**src/rtl/mem_arbiter_pkg.sv**
```systemverilog
// Shared types for the L1-to-adaptor line-request arbiter.
package arb_types;

    typedef enum logic [1:0] {
        ARB_IDLE,
        ARB_SERVE_I,
        ARB_SERVE_D
    } arb_state_t;

    typedef enum logic {
        ARB_PORT_I,
        ARB_PORT_D
    } arb_port_t;

    localparam int LINE_W = 256;

endpackage

```
**src/rtl/mem_arbiter.sv**
```systemverilog
// Arbitrates icache/dcache line requests onto the single cacheline adaptor.
// Define ARB_ROUND_ROBIN_EN for round-robin ties; default is fixed dcache priority.
module mem_arbiter
    import arb_types::*;
#(
    parameter int LINE_W = arb_types::LINE_W,
    parameter int ADDR_W = 32
) (
    input  logic              clk,
    input  logic              rst,

    input  logic              i_pmem_read,
    input  logic [ADDR_W-1:0] i_pmem_address,
    output logic [LINE_W-1:0] i_pmem_rdata,
    output logic              i_pmem_resp,

    input  logic              d_pmem_read,
    input  logic              d_pmem_write,
    input  logic [ADDR_W-1:0] d_pmem_address,
    input  logic [LINE_W-1:0] d_pmem_wdata,
    output logic [LINE_W-1:0] d_pmem_rdata,
    output logic              d_pmem_resp,

    output logic              pmem_read_c,
    output logic              pmem_write_c,
    output logic [ADDR_W-1:0] pmem_address_c,
    output logic [LINE_W-1:0] pmem_wdata_c,
    input  logic [LINE_W-1:0] pmem_rdata_c,
    input  logic              pmem_resp_c
);

    arb_state_t        state_q, state_d;
    arb_port_t         last_grant_q, last_grant_d;
    logic              op_write_q, op_write_d;
    logic [ADDR_W-1:0] addr_q, addr_d;
    logic [LINE_W-1:0] wdata_q, wdata_d;
    logic              i_pend, d_pend, grant_d_port;

    always_ff @(posedge clk or posedge rst) begin
        if (rst) begin
            state_q      <= ARB_IDLE;
            last_grant_q <= ARB_PORT_I;
            op_write_q   <= 1'b0;
            addr_q       <= '0;
            wdata_q      <= '0;
        end else begin
            state_q      <= state_d;
            last_grant_q <= last_grant_d;
            op_write_q   <= op_write_d;
            addr_q       <= addr_d;
            wdata_q      <= wdata_d;
        end
    end

    always_comb begin
        i_pend = i_pmem_read;
        d_pend = d_pmem_read | d_pmem_write;
`ifdef ARB_ROUND_ROBIN_EN
        // Tie goes to whichever port was not served last.
        grant_d_port = d_pend & (~i_pend | (last_grant_q == ARB_PORT_I));
`else
        grant_d_port = d_pend;
`endif

        state_d      = state_q;
        last_grant_d = last_grant_q;
        op_write_d   = op_write_q;
        addr_d       = addr_q;
        wdata_d      = wdata_q;
        i_pmem_resp  = 1'b0;
        d_pmem_resp  = 1'b0;

        case (state_q)
            ARB_IDLE: begin
                if (grant_d_port) begin
                    state_d      = ARB_SERVE_D;
                    last_grant_d = ARB_PORT_D;
                    op_write_d   = d_pmem_write;
                    addr_d       = d_pmem_address;
                    // Reads carry no payload, so the adaptor sees a zero line.
                    wdata_d      = d_pmem_write ? d_pmem_wdata : '0;
                end else if (i_pend) begin
                    state_d      = ARB_SERVE_I;
                    last_grant_d = ARB_PORT_I;
                    op_write_d   = 1'b0;
                    addr_d       = i_pmem_address;
                    wdata_d      = '0;
                end
            end
            ARB_SERVE_I: begin
                if (pmem_resp_c) begin
                    i_pmem_resp = 1'b1;
                    state_d     = ARB_IDLE;
                end
            end
            ARB_SERVE_D: begin
                if (pmem_resp_c) begin
                    d_pmem_resp = 1'b1;
                    state_d     = ARB_IDLE;
                end
            end
            default: state_d = ARB_IDLE;
        endcase
    end

    assign pmem_read_c    = (state_q != ARB_IDLE) & ~op_write_q;
    assign pmem_write_c   = (state_q != ARB_IDLE) &  op_write_q;
    assign pmem_address_c = addr_q;
    assign pmem_wdata_c   = wdata_q;
    assign i_pmem_rdata   = pmem_rdata_c;
    assign d_pmem_rdata   = pmem_rdata_c;

endmodule

```
**config.mk**
```make
export PLATFORM = asap7
export DESIGN_NAME = mem_arbiter
export DESIGN_NICKNAME = d
export VERILOG_FILES = /design/src/rtl/mem_arbiter_pkg.sv /design/src/rtl/mem_arbiter.sv
export SDC_FILE = /design/constraint.sdc
export NUM_CORES = 1
export LEC_CHECK = 0
export ABC_AREA = 1
export ABC_CLOCK_PERIOD_IN_PS = 2730
export BUFFER_PORTS_ARGS = -buffer_cell BUFx2_ASAP7_75t_R
export CAP_MARGIN = 25
export CORE_AREA = 1.5 1.5 45.5 45.7
export CORNER = TC
export CTS_CLUSTER_DIAMETER = 25
export DETAILED_ROUTE_END_ITERATION = 10
export DIE_AREA = 0 0 47 47.2
export GPL_ROUTABILITY_DRIVEN = 0
export GPL_TIMING_DRIVEN = 0
export PLACE_DENSITY_LB_ADDON = 0.3
export RECOVER_POWER = 100
export SYNTH_ARGS = -nofsm -noshare
export SYNTH_HDL_FRONTEND = slang
export SYNTH_SLANG_ARGS = --single-unit
export TNS_END_PERCENT = 10
```
**constraint.sdc**
```tcl
# times in ps, capacitances in fF
create_clock -name clk -period 2730 [get_ports clk]
set_clock_uncertainty 10 [all_clocks]
set_input_delay 273 -clock clk [delete_from_list [all_inputs] [get_ports clk]]
set_output_delay 273 -clock clk [all_outputs]
set_load 0.5 [all_outputs]
```
**asap7_excerpts/config.mk**
```make
# Excerpt of asap7/config.mk
# A value set with ?= is a default, which the design's own settings replace.
export DONT_USE_CELLS          = *x1p*_ASAP7* *xp*_ASAP7*
export DONT_USE_CELLS          += SDF* ICG*
export IO_PLACER_H             ?= M4
export IO_PLACER_V             ?= M5
export MIN_ROUTING_LAYER       ?= M2
export MIN_CLK_ROUTING_LAYER   ?= M4
export MAX_ROUTING_LAYER       ?= M7
```
**asap7_excerpts/tech.lef**
```lef
# Excerpt of asap7/lef/asap7_tech_1x_201209.lef
LAYER M1
  TYPE ROUTING ;
  DIRECTION VERTICAL ;
  PITCH 0.036 ;
  WIDTH 0.018 ;
END M1
LAYER M2
  TYPE ROUTING ;
  DIRECTION HORIZONTAL ;
  WIDTH 0.018 ;
  PITCH 0.045 0.036 ;
END M2
LAYER M3
  TYPE ROUTING ;
  DIRECTION VERTICAL ;
  PITCH 0.036 ;
  WIDTH 0.018 ;
END M3
LAYER M4
  TYPE ROUTING ;
  DIRECTION HORIZONTAL ;
  PITCH 0.048 ;
  WIDTH 0.024 ;
END M4
LAYER M5
  TYPE ROUTING ;
  DIRECTION VERTICAL ;
  PITCH 0.048 ;
  WIDTH 0.024 ;
END M5
LAYER M6
  TYPE ROUTING ;
  DIRECTION HORIZONTAL ;
  PITCH 0.064 ;
  WIDTH 0.032 ;
END M6
LAYER M7
  TYPE ROUTING ;
  DIRECTION VERTICAL ;
  PITCH 0.064 ;
  WIDTH 0.032 ;
  TYPE ROUTING ;
  DIRECTION VERTICAL ;
END M7
# Excerpt of asap7/lef/asap7sc7p5t_28_R_1x_220121a.lef
SITE asap7sc7p5t
  CLASS CORE ;
  SIZE 0.054 BY 0.270 ;
END asap7sc7p5t
```
**asap7_excerpts/setRC.tcl**
```tcl
# Excerpt of asap7/setRC.tcl
# kohm/um and fF/um, for estimates until the routed wires are extracted.
set_layer_rc -layer M2 -resistance 4.62311E-02 -capacitance 1.84542E-01
set_layer_rc -layer M3 -resistance 3.63251E-02 -capacitance 1.53955E-01
set_layer_rc -layer M4 -resistance 2.03083E-02 -capacitance 1.89434E-01
set_layer_rc -layer M5 -resistance 1.93005E-02 -capacitance 1.71593E-01
set_layer_rc -layer M6 -resistance 1.18619E-02 -capacitance 1.76146E-01
set_layer_rc -layer M7 -resistance 1.25311E-02 -capacitance 1.47030E-01
set_wire_rc -signal -resistance 3.23151E-02 -capacitance 1.73323E-01
set_wire_rc -clock -resistance 5.13971E-02 -capacitance 1.44549E-01
```
**asap7_excerpts/cells.lib**
```liberty
/* Parts of the Liberty data used for synthesis and timing (excerpt, values as in the source). It
   holds, for a selection of cell families, the type with the most total area after synthesis (run
   1). It also covers part of the worst setup path after synthesis (run 1). Some of that path's arcs
   have their delay table, in full. Further tables are examples, with their first few index points
   only. All files have the units and conditions of the first. Other cells, attributes and tables
   are omitted. */
/* asap7/lib/NLDM/asap7sc7p5t_INVBUF_RVT_TT_nldm_220122.lib.gz */
library (asap7sc7p5t_INVBUF_RVT_TT_nldm_211120) {
  delay_model : table_lookup;
  capacitive_load_unit (1,ff);
  leakage_power_unit : "1pW";
  time_unit : "1ps";
  voltage_unit : "1V";
  nom_temperature : 25;
  nom_voltage : 0.7;
  operating_conditions (PVT_0P7V_25C) {
    process : 1;
    temperature : 25;
    voltage : 0.7;
  }
  cell (BUFx2_ASAP7_75t_R) {
    area : 0.0729;
    leakage_power () {
      value : 136.426;
    }
    pin (Y) {
      direction : output;
      function : "A";
    }
    pin (A) {
      direction : input;
      capacitance : 0.534279;
      rise_capacitance : 0.534279;
      fall_capacitance : 0.53423;
    }
  }
}
/* asap7/lib/NLDM/asap7sc7p5t_OA_RVT_TT_nldm_211120.lib.gz */
library (asap7sc7p5t_OA_RVT_TT_nldm_211120) {
  cell (OAI21x1_ASAP7_75t_R) {
    area : 0.11664;
    leakage_power () {
      value : 140.085;
    }
    pin (Y) {
      direction : output;
      function : "(!A1 * !A2) + (!B)";
    }
    pin (A1) {
      direction : input;
      capacitance : 1.1124;
      rise_capacitance : 1.1124;
      fall_capacitance : 1.09705;
    }
    pin (A2) {
      direction : input;
      capacitance : 0.952497;
      rise_capacitance : 0.952497;
      fall_capacitance : 0.952422;
    }
    pin (B) {
      direction : input;
      capacitance : 1.25069;
      rise_capacitance : 1.24855;
      fall_capacitance : 1.25069;
    }
  }
}
/* asap7/lib/NLDM/asap7sc7p5t_SEQ_RVT_TT_nldm_220123.lib */
library (asap7sc7p5t_SEQ_RVT_TT_nldm_220123) {
  power_lut_template (passive_power_template_7x1) {
    variable_1 : input_transition_time;
  }
  cell (DFFASRHQNx1_ASAP7_75t_R) {
    area : 0.37908;
    leakage_power () {
      value : 288.555;
    }
    pin (QN) {
      direction : output;
      function : "IQN";
    }
    pin (CLK) {
      direction : input;
      capacitance : 0.462899;
      rise_capacitance : 0.462899;
      fall_capacitance : 0.461096;
      internal_power () {
        when : "(!D * !RESETN * !SETN * !QN)";
        rise_power (passive_power_template_7x1) {
          index_1 ("5, 10, 20");
          values ( \
            "0.267014, 0.264108, 0.259228" \
          );
        }
      }
    }
    pin (D) {
      direction : input;
      capacitance : 0.561679;
      rise_capacitance : 0.561679;
      fall_capacitance : 0.558755;
    }
    pin (RESETN) {
      direction : input;
      capacitance : 0.73979;
      rise_capacitance : 0.73979;
      fall_capacitance : 0.737324;
    }
    pin (SETN) {
      direction : input;
      capacitance : 1.07945;
      rise_capacitance : 1.07724;
      fall_capacitance : 1.07945;
    }
    ff (IQN,IQNN) {
      clear : "!SETN";
      clocked_on : "CLK";
      next_state : "!D";
      preset : "!RESETN";
    }
  }
}
/* asap7/lib/NLDM/asap7sc7p5t_SIMPLE_RVT_TT_nldm_211120.lib.gz */
library (asap7sc7p5t_SIMPLE_RVT_TT_nldm_211120) {
  lu_table_template (delay_template_7x7_x1) {
    variable_1 : input_net_transition;
    variable_2 : total_output_net_capacitance;
  }
  cell (AND3x1_ASAP7_75t_R) {
    area : 0.08748;
    pin (Y) {
      direction : output;
      function : "(A * B * C)";
      timing () {
        related_pin : "C";
        timing_sense : positive_unate;
        timing_type : combinational;
        cell_rise (delay_template_7x7_x1) {
          index_1 ("5, 10, 20, 40, 80, 160, 320");
          index_2 ("0.72, 1.44, 2.88, 5.76, 11.52, 23.04, 46.08");
          values ( \
            "23.3016, 27.0503, 33.5195, 45.324, 68.1895, 113.614, 204.341", \
            "24.2844, 28.0267, 34.4878, 46.3021, 69.1707, 114.61, 205.326", \
            "26.0358, 29.7683, 36.2138, 48.0218, 70.8849, 116.319, 207.043", \
            "28.9377, 32.7618, 39.3041, 51.1692, 74.0579, 119.489, 210.214", \
            "33.3822, 37.2865, 43.9505, 56.0574, 79.0223, 124.483, 215.224", \
            "39.6781, 43.7865, 50.6245, 62.7533, 85.8418, 131.498, 222.377", \
            "48.1156, 52.6303, 59.9047, 72.4038, 95.6326, 141.312, 232.267" \
          );
        }
      }
    }
    pin (A) {
      direction : input;
      capacitance : 0.589755;
      rise_capacitance : 0.589102;
      fall_capacitance : 0.589755;
    }
    pin (B) {
      direction : input;
      capacitance : 0.553015;
      rise_capacitance : 0.553015;
      fall_capacitance : 0.541101;
    }
    pin (C) {
      direction : input;
      capacitance : 0.55229;
      rise_capacitance : 0.55229;
      fall_capacitance : 0.539277;
    }
  }
}
```
Word-level counts from Yosys, hierarchy flattened
Cells that the tools add are included.
- register bits: 291
- bits in latches: 0
- bits in writable memories: 0
- memory bits (read-only): 0
- input port bits: 582
- output and inout bits: 804
- word-level logic and storage cells: 32
- memories: 0
- $add $sub $neg: 0
- $mul: 0
- divide/modulo/power cells: 0
- magnitude comparators: 0
- eq/ne operators: 4
- shifts and indexed selects: 0
- muxes and demuxes: 14
- bitwise gates (word level): 4
- reductions and logical operators: 6
- operators by type and width (kind ; count):
    $mux W256 ; 3
    $mux W32 ; 2
    $mux W2 ; 3
    $mux W1 ; 5
    $pmux W2 S2 ; 1
    $reduce_and A2 Y1 ; 2
    $reduce_bool A2 Y1 ; 2
    $ne A3 B3 Y1 const B ; 1
    $and A1 B1 Y1 ; 2
    $eq A2 B1 Y1 const B ; 1
    $eq A2 B2 Y1 const B ; 1
    $logic_not A2 Y1 ; 1
    $ne A2 B1 Y1 const B ; 1
    $reduce_or A2 Y1 ; 1
    $not A1 Y1 ; 1
    $or A1 B1 Y1 ; 1

Logic depth before layout (Yosys ltp)
Gate-level depths: netlist (run 1).
- depth after elaboration: 4
- gate-level depth with buffers: 7
- gate-level depth less buffers: 4

Least setup slack after synthesis (run 1)
No wires, ideal clock.
- path kind: input to output
- from: input pmem_resp_c
- to: output d_pmem_resp
- arrival time: 294.2 ps
- data required time: 2447.0 ps
- slack: 2152.8 ps
- stages on the path: 1
- buffers on the path: 0
- cell sequence: AND3x1
- cells in the longest elaborated chain, start to end: 2
- ends and longest elaborated chain (element ; line ; RTL):
    start: declaration ; mem_arbiter.sv:29 ; input logic pmem_resp_c
    $mux W1 ; mem_arbiter.sv:97 ; if (pmem_resp_c) begin
    $mux W1 ; mem_arbiter.sv:73 ; case (state_q)
    end: declaration ; mem_arbiter.sv:22 ; output logic d_pmem_resp,
No other way between the ends.

Cells and area after synthesis (run 1), for the excerpt's cell types
- cells by type (cell ; count ; area of all instances (sq um)):
    DFFASRHQNx1 ; 291 ; 110.312
    OAI21x1 ; 387 ; 45.140
    BUFx2 ; 529 ; 38.564
    AND3x1 ; 4 ; 0.350
    types not in the excerpt (17) ; 653 ; 51.876
    total ; 1864 ; 246.242

Worst setup path after synthesis (run 1), arc by arc
No wires, ideal clock.
- path kind: input to output
- arrival at the input port: 273.0 ps
- arcs (cell ; timing arc ; edges ; input transition (ps) ; output load (fF) ; arc delay (ps) ; arrival at the output (ps)):
    AND3x1 ; C to Y ; rise to rise ; 0.0 ; 0.50 ; 21.2 ; 294.2
- arrival time: 294.2 ps
- data required time: 2447.0 ps
- slack: 2152.8 ps

==> metrics.csv, run 1 <==
metric,value,unit
seqPwrFrac,35.3,%
clkSinkCount,291,
grt.total_usage,6.57,%
grt_pass1_vias,20300,
cts_tree,built,
setup_viol,0,
grt_first_pass_wirelength,16600,um
syn_area,246,um2
critPathRequiredTime,2828,ps
m4WireLength,2390,um
power_leakage,265,nW
clk_latency,87,ps
fin_tns_setup,0,ps
max-slew-margin-rel,-30.0,%
pre_cts_slack,2107,ps
outcome,"finished, violations left",
diodes,0,
cts-root-buf,BUFx16f,
power_frac_clock,21.1,%
placed_cells,3695,
slew_violations,48,
die_height,47.2,um
dieArea,2220,um2
ctsHoldBuffers,0,
avgSynthCellArea,0.132,um2
wl,12800,um
cp.arrival,872,ps
holdCritPathClass,reg2reg,
p_int,0.000425,W
yosysWarnings,1,
critical_path.endpoint_type,async pin,
drtPass1Iterations,4,
path_cells,BUFx2 > INVx1 > BUFx2 > BUFx2 > BUFx2,
timing.final.crit_share,28.4,%
violations,slew limit,
area_growth_syn_to_layout,47.1,%
crit_slowest_cell,INVx1,
hold_viol,0,
clk_pin_slew_worst_paths,14,ps
swShare,38.9,%
path_class,in2async,
power_frac_comb,43.5,%
initial_core_util,12.7,%
dr_wl_m3,4060,um
ctsResizeCount,0,
cap_violations,0,
num_vias,22000,
ir_drop,0.507,mV
worst_pin_slew,416,ps
fmax,1.29,GHz
rows,163,
rsz0062_at_grt,no,
fin_nets,3893,
critical_path.startpoint_type,primary input,
setup_ws,1955,ps
dieWidth,47,um
power_density,1920,nW/um2
ys_seq_area_share,44.8,%
antenna_left,0,
p_sw,0.000270,W
drtIter0Drc,242,
crit_fanout,47,
cts_buffer_depth,3,
grt_overflow_total,0,
layout-drive-gt1-share,55.2,%
wire_per_inst,3.43,um
wl_m2,4640,um
finalCriticalPeriod,775,ps
numCtsBuffers,22,
crit_top_cell,BUFx2,
syn_inst,1864,
num_io_pins,1386,
final_cells,3735,
core_area,1930,um2
route.detailed.drc,0,
port_buffers,1127,
yosysUniqueCellTypes,21,
grt_max_degree,51,
via_per_inst,5.88,
cts_htree_levels,1,
rrSetupSlack,2335,ps
postCtsSetupRepairBufs,0,
synth_seq_cells,291,
dp_hpwl,11400,um
crit_path_max_incr_delay,166,ps
==> final timing paths <==
path                              startpoint                 to  cells after the start
max in group clk                  state_q[0]        pmem_read_c                      5
setup reg to reg                  state_q[0]  pmem_wdata_c[110]                      6
setup / recovery                         rst  pmem_wdata_c[112]                      5
hold / removal             pmem_wdata_c[224]  pmem_wdata_c[224]                      1
min in group asynchronous                rst   pmem_wdata_c[12]                      2
hold reg to reg            pmem_wdata_c[224]  pmem_wdata_c[224]                      1
==> worst max-delay path, delay by kind of cell <==
family   cells  cell delay (ps)
buf+inv      5              531
==> synth_stat cells (all sizes together) <==
| cell type | number | area share, % |
|---|---|---|
| TIEHI | 1 | 0.018 |
| OAI21 | 387 | 18 |
| AND2 | 2 | 0.095 |
| OR2 | 1 | 0.036 |
| BUF | 591 | 20 |
| INV | 326 | 5.8 |
| NOR2 | 2 | 0.095 |
| OR3 | 1 | 0.036 |
| AO21 | 1 | 0.036 |
| NAND2 | 256 | 11 |
| DFFASRHQN | 291 | 45 |
| NOR3 | 1 | 0.12 |
| AND3 | 4 | 0.14 |
==> per-stage QoR <==
step / utilization, % / instance area [um2] / hold WS [ps] / total power (W)
floorplan: - / 259 / 44.7 / 0.000433
global placement: 18.2 / 353 / 46.1 / 0.000583
detailed placement: 18.4 / 356 / 46.5 / 0.000582
CTS: 19.0 / 368 / 46.2 / 0.000731
global route: 18.7 / 362 / 47.4 / 0.000736
finish: 18.7 / 362 / 45.5 / 0.000695
==> routing by layer <==
metal / up-vias / global-route usage, % / share of wire (%)
M7: - / 0 / 0
M6: 6 / 0.319 / 0.51
M5: 20 / 4.30 / 13
M4: 924 / 6.21 / 19
M3: 2093 / 8.95 / 32
M2: 11200 / 13.8 / 36
M1: 7685 / - / -
==> power groups by stage <==
stage          logic (W)  clock network [W]  registers (W)
2_1_floorplan   0.000189                  0       0.000244
3_3_place_gp    0.000332                  0       0.000251
3_5_place_dp    0.000333                  0       0.000249
4_1_cts         0.000334           0.000151       0.000246
5_1_grt         0.000330           0.000155       0.000250
6_report        0.000303           0.000147       0.000245
==> layout by cell type (no fill, tap or decap), drive strengths merged <==
cell type,synthesis,routed
CKINVDC,0,3
NOR3,1,1
AO21,1,1
OAI21,387,387
BUF,591,1753
NAND2,256,256
NOR2,2,2
TIEHI,1,291
AND2,2,2
DFFASRHQN,291,291
OR3,1,1
AND3,4,4
INV,326,334
OR2,1,1
==> registers in the layout (all words and copies together), names as in the netlist <==
register and flops:
pmem_wdata_c 256, op_write_q 1, pmem_address_c 32, state_q 2
==> kinds of logic (layout without fill, tap and decap cells) <==
| family | count (synthesis) | count (layout) | synth area share (%) |
|---|---|---|---|
| AO/OA/AOI/OAI | 388 | 388 | 18.4 |
| buffers and inverters | 917 | 2090 | 25.5 |
| flip-flops | 291 | 291 | 44.8 |
| other | 1 | 291 | 0.0178 |
| AND/OR/NAND/NOR | 267 | 267 | 11.3 |
==> final cells by class <==
type / instances / area [um2]
tie cells: 291 / 12.7
plain buffers: 591 / 45.3
multi-input cells: 655 / 72.7
flip-flops and latches: 291 / 110
clock inverters: 11 / 1.82
repair buffers: 1133 / 82.6
clock buffers: 29 / 10.7
inverters: 326 / 14.3
fillers: 8450 / 1570
well taps: 408 / 11.9
Power figures use the tool's default switching activity.
==> run 2, diff against run 1 <==
Settings changed: ABC_CLOCK_PERIOD_IN_PS 2730 to 760, CORE_AREA 1.5 1.5 45.5 45.7 to 1.5 1.5 45.7 45.9, DIE_AREA 0 0 47 47.2 to 0 0 47.2 47.4.
Clock period 2730 ps to 760 ps, I/O delays scaled along.
==> run 2 against run 1 <==
  * Wire length increased by 2.4%
  * Total power rose to 3.6 times the previous value
  * Sequential power rose to 3.6 times the previous value
  * The run still ends with slew limit unresolved
  * First-iteration DRC count up 18%
  * Global-route usage grew 0.14 points
  * Critical path depth unchanged
  * Die area grew 0.85%
  * Utilization is 1.0 points higher
  * Worst hold slack got worse by 42 ps
  * Worst setup slack got worse by 1700 ps
  * Non-clock buffer count increased by 333
  * Critical endpoint is now pmem_wdata_c[161]
  * Combinational power rose to 3.7 times the previous value
==> metrics.csv, run 2 (synthesis gave the netlist of run 1 again) <==
metric,value,unit,change
outcome,"finished, violations left",,
violations,slew limit,,
port_buffers,1127,,unchanged
num_io_pins,1386,,unchanged
largest_register_ffs,256,,unchanged
clk_latency,85,ps,about the same
fin_nets,4225,,+8.5%
critical_path.startpoint_type,primary input,,
path_class,in2async,,
cts_htree_levels,1,,unchanged
drtPass1Iterations,4,,unchanged
worst_pin_slew,412,ps,-3.95 ps
critical_path.endpoint_type,async pin,,
cts-root-buf,BUFx16f,,
diodes,0,,unchanged
dp_hpwl,11500,um,+1.6%
layout_commonest_cell,BUFx2,,
wl,13100,um,+2.4%
holdCritPathClass,in2async,,
antenna_left,0,,unchanged
setup_viol,0,,unchanged
dieArea,2240,um2,+0.85%
dpl_cell_area,354,um2,-0.30%
cts_tree,built,,
grt_pass1_vias,21800,,+7.4%
rrSetupSlack,386,ps,-1949 ps
numCtsBuffers,21,,-4.5%
initial_core_util,12.6,%,-0.14 points
die_height,47.4,um,+0.42%
final_cells,4067,,+8.9%
route.detailed.drc,0,,unchanged
via_per_inst,5.76,,-2.1%
slew_violations,182,,+280%
area_growth_syn_to_layout,56.9,%,
clkSinkCount,291,,unchanged
crit_fanout,91,,+94%
cp.arrival,591,ps,-282 ps
core_area,1960,um2,+1.1%
fin_tns_setup,0,ps,unchanged
drtIter0Drc,286,,+18%
timing.final.crit_share,64.0,%,
hold_viol,0,,unchanged
rows,164,,+0.61%
power_density,6490,nW/um2,+240%
layout_common_cells,"BUFx2, OAI21x1, INVx1",,
finalCriticalPeriod,487,ps,
grt.total_usage,6.71,%,+0.14 points
wire_per_inst,3.22,um,-5.9%
layout-drive-gt1-share,59.3,%,+4.1 points
fmax,2.06,GHz,
ir_drop,2.02,mV,+300%
critPathRequiredTime,864,ps,-1964 ps
clk_pin_slew_worst_paths,19,ps,+4 ps
grt_max_degree,92,,+80%
cts_buffer_depth,3,,unchanged
postCtsSetupRepairBufs,0,,unchanged
power_leakage,287,nW,+8.5%
num_vias,23400,,+6.6%
dieWidth,47.2,um,+0.43%
rsz0062_at_grt,no,,
placed_cells,3695,,unchanged
cap_violations,0,,unchanged
final_area,386,um2,+6.7%
grt_overflow_total,0,,unchanged
max-slew-margin-rel,-28.8,%,+1.2 points
grt_first_pass_wirelength,17400,um,+4.6%
r2r.worst_path.cells,6,,unchanged
## run 2: path summary, 6_finish.rpt
path / end / start
max in group clk: pmem_read_c / state_q[0]
min in group clk: pmem_wdata_c[242] / d_pmem_wdata[242]
min reg2reg: pmem_wdata_c[80] / pmem_wdata_c[80]
max: pmem_wdata_c[161] / rst
max reg2reg: pmem_wdata_c[193] / state_q[0]
min: pmem_wdata_c[13] / rst
## run 2: where the power goes
group          leakage, nW  internal [W]  switching (W)
logic                  222      0.000504       0.000626
clock network         17.4      0.000302       0.000195
registers             47.3      0.000725       0.000156
total                  287       0.00153       0.000977
## run 2: stage by stage
step	setup WS [ps]	utilization [%]	total power, W	hold WS, ps
2_1_floorplan	279	-	0.00155	44.7
3_5_place_dp	431	18.1	0.00209	46.4
3_3_place_gp	-21.3	18.1	0.00209	46.1
6_report	273	19.8	0.00251	3.49
5_1_grt	237	19.8	0.00265	3.28
4_1_cts	342	20.0	0.00262	0.00241
## run 2: layout make-up
| type | instances | area (um2) |
|---|---|---|
| flip-flops and latches | 291 | 110 |
| repair buffers | 1466 | 107 |
| inverters | 326 | 14.4 |
| clock inverters | 9 | 1.60 |
| fillers | 8558 | 1570 |
| multi-input cells | 655 | 72.9 |
| plain buffers | 591 | 45.7 |
| clock buffers | 27 | 10.0 |
| well taps | 411 | 12.0 |
| tie cells | 291 | 12.7 |
## run 2: what timing repair did
item,4_1_cts,5_1_grt
hold endpoints to repair,323,0
hold buffers,336,0
resized for setup,0,0
## run 2: critical path, cell delays in order
cell and delay (ps):
BUFx2 15, BUFx2 25, INVx8 31, BUFx2 136, BUFx2 165
## run 2: per-layer routing
| layer | wire (um) | vias up | track usage [%] |
|---|---|---|---|
| M1 | - | 8345 | - |
| M7 | 0 | - | 0 |
| M6 | 11 | 6 | 0.0581 |
| M5 | 1300 | 4 | 3.42 |
| M2 | 4900 | 12100 | 14.4 |
| M4 | 2280 | 857 | 5.62 |
| M3 | 4620 | 2108 | 10.3 |
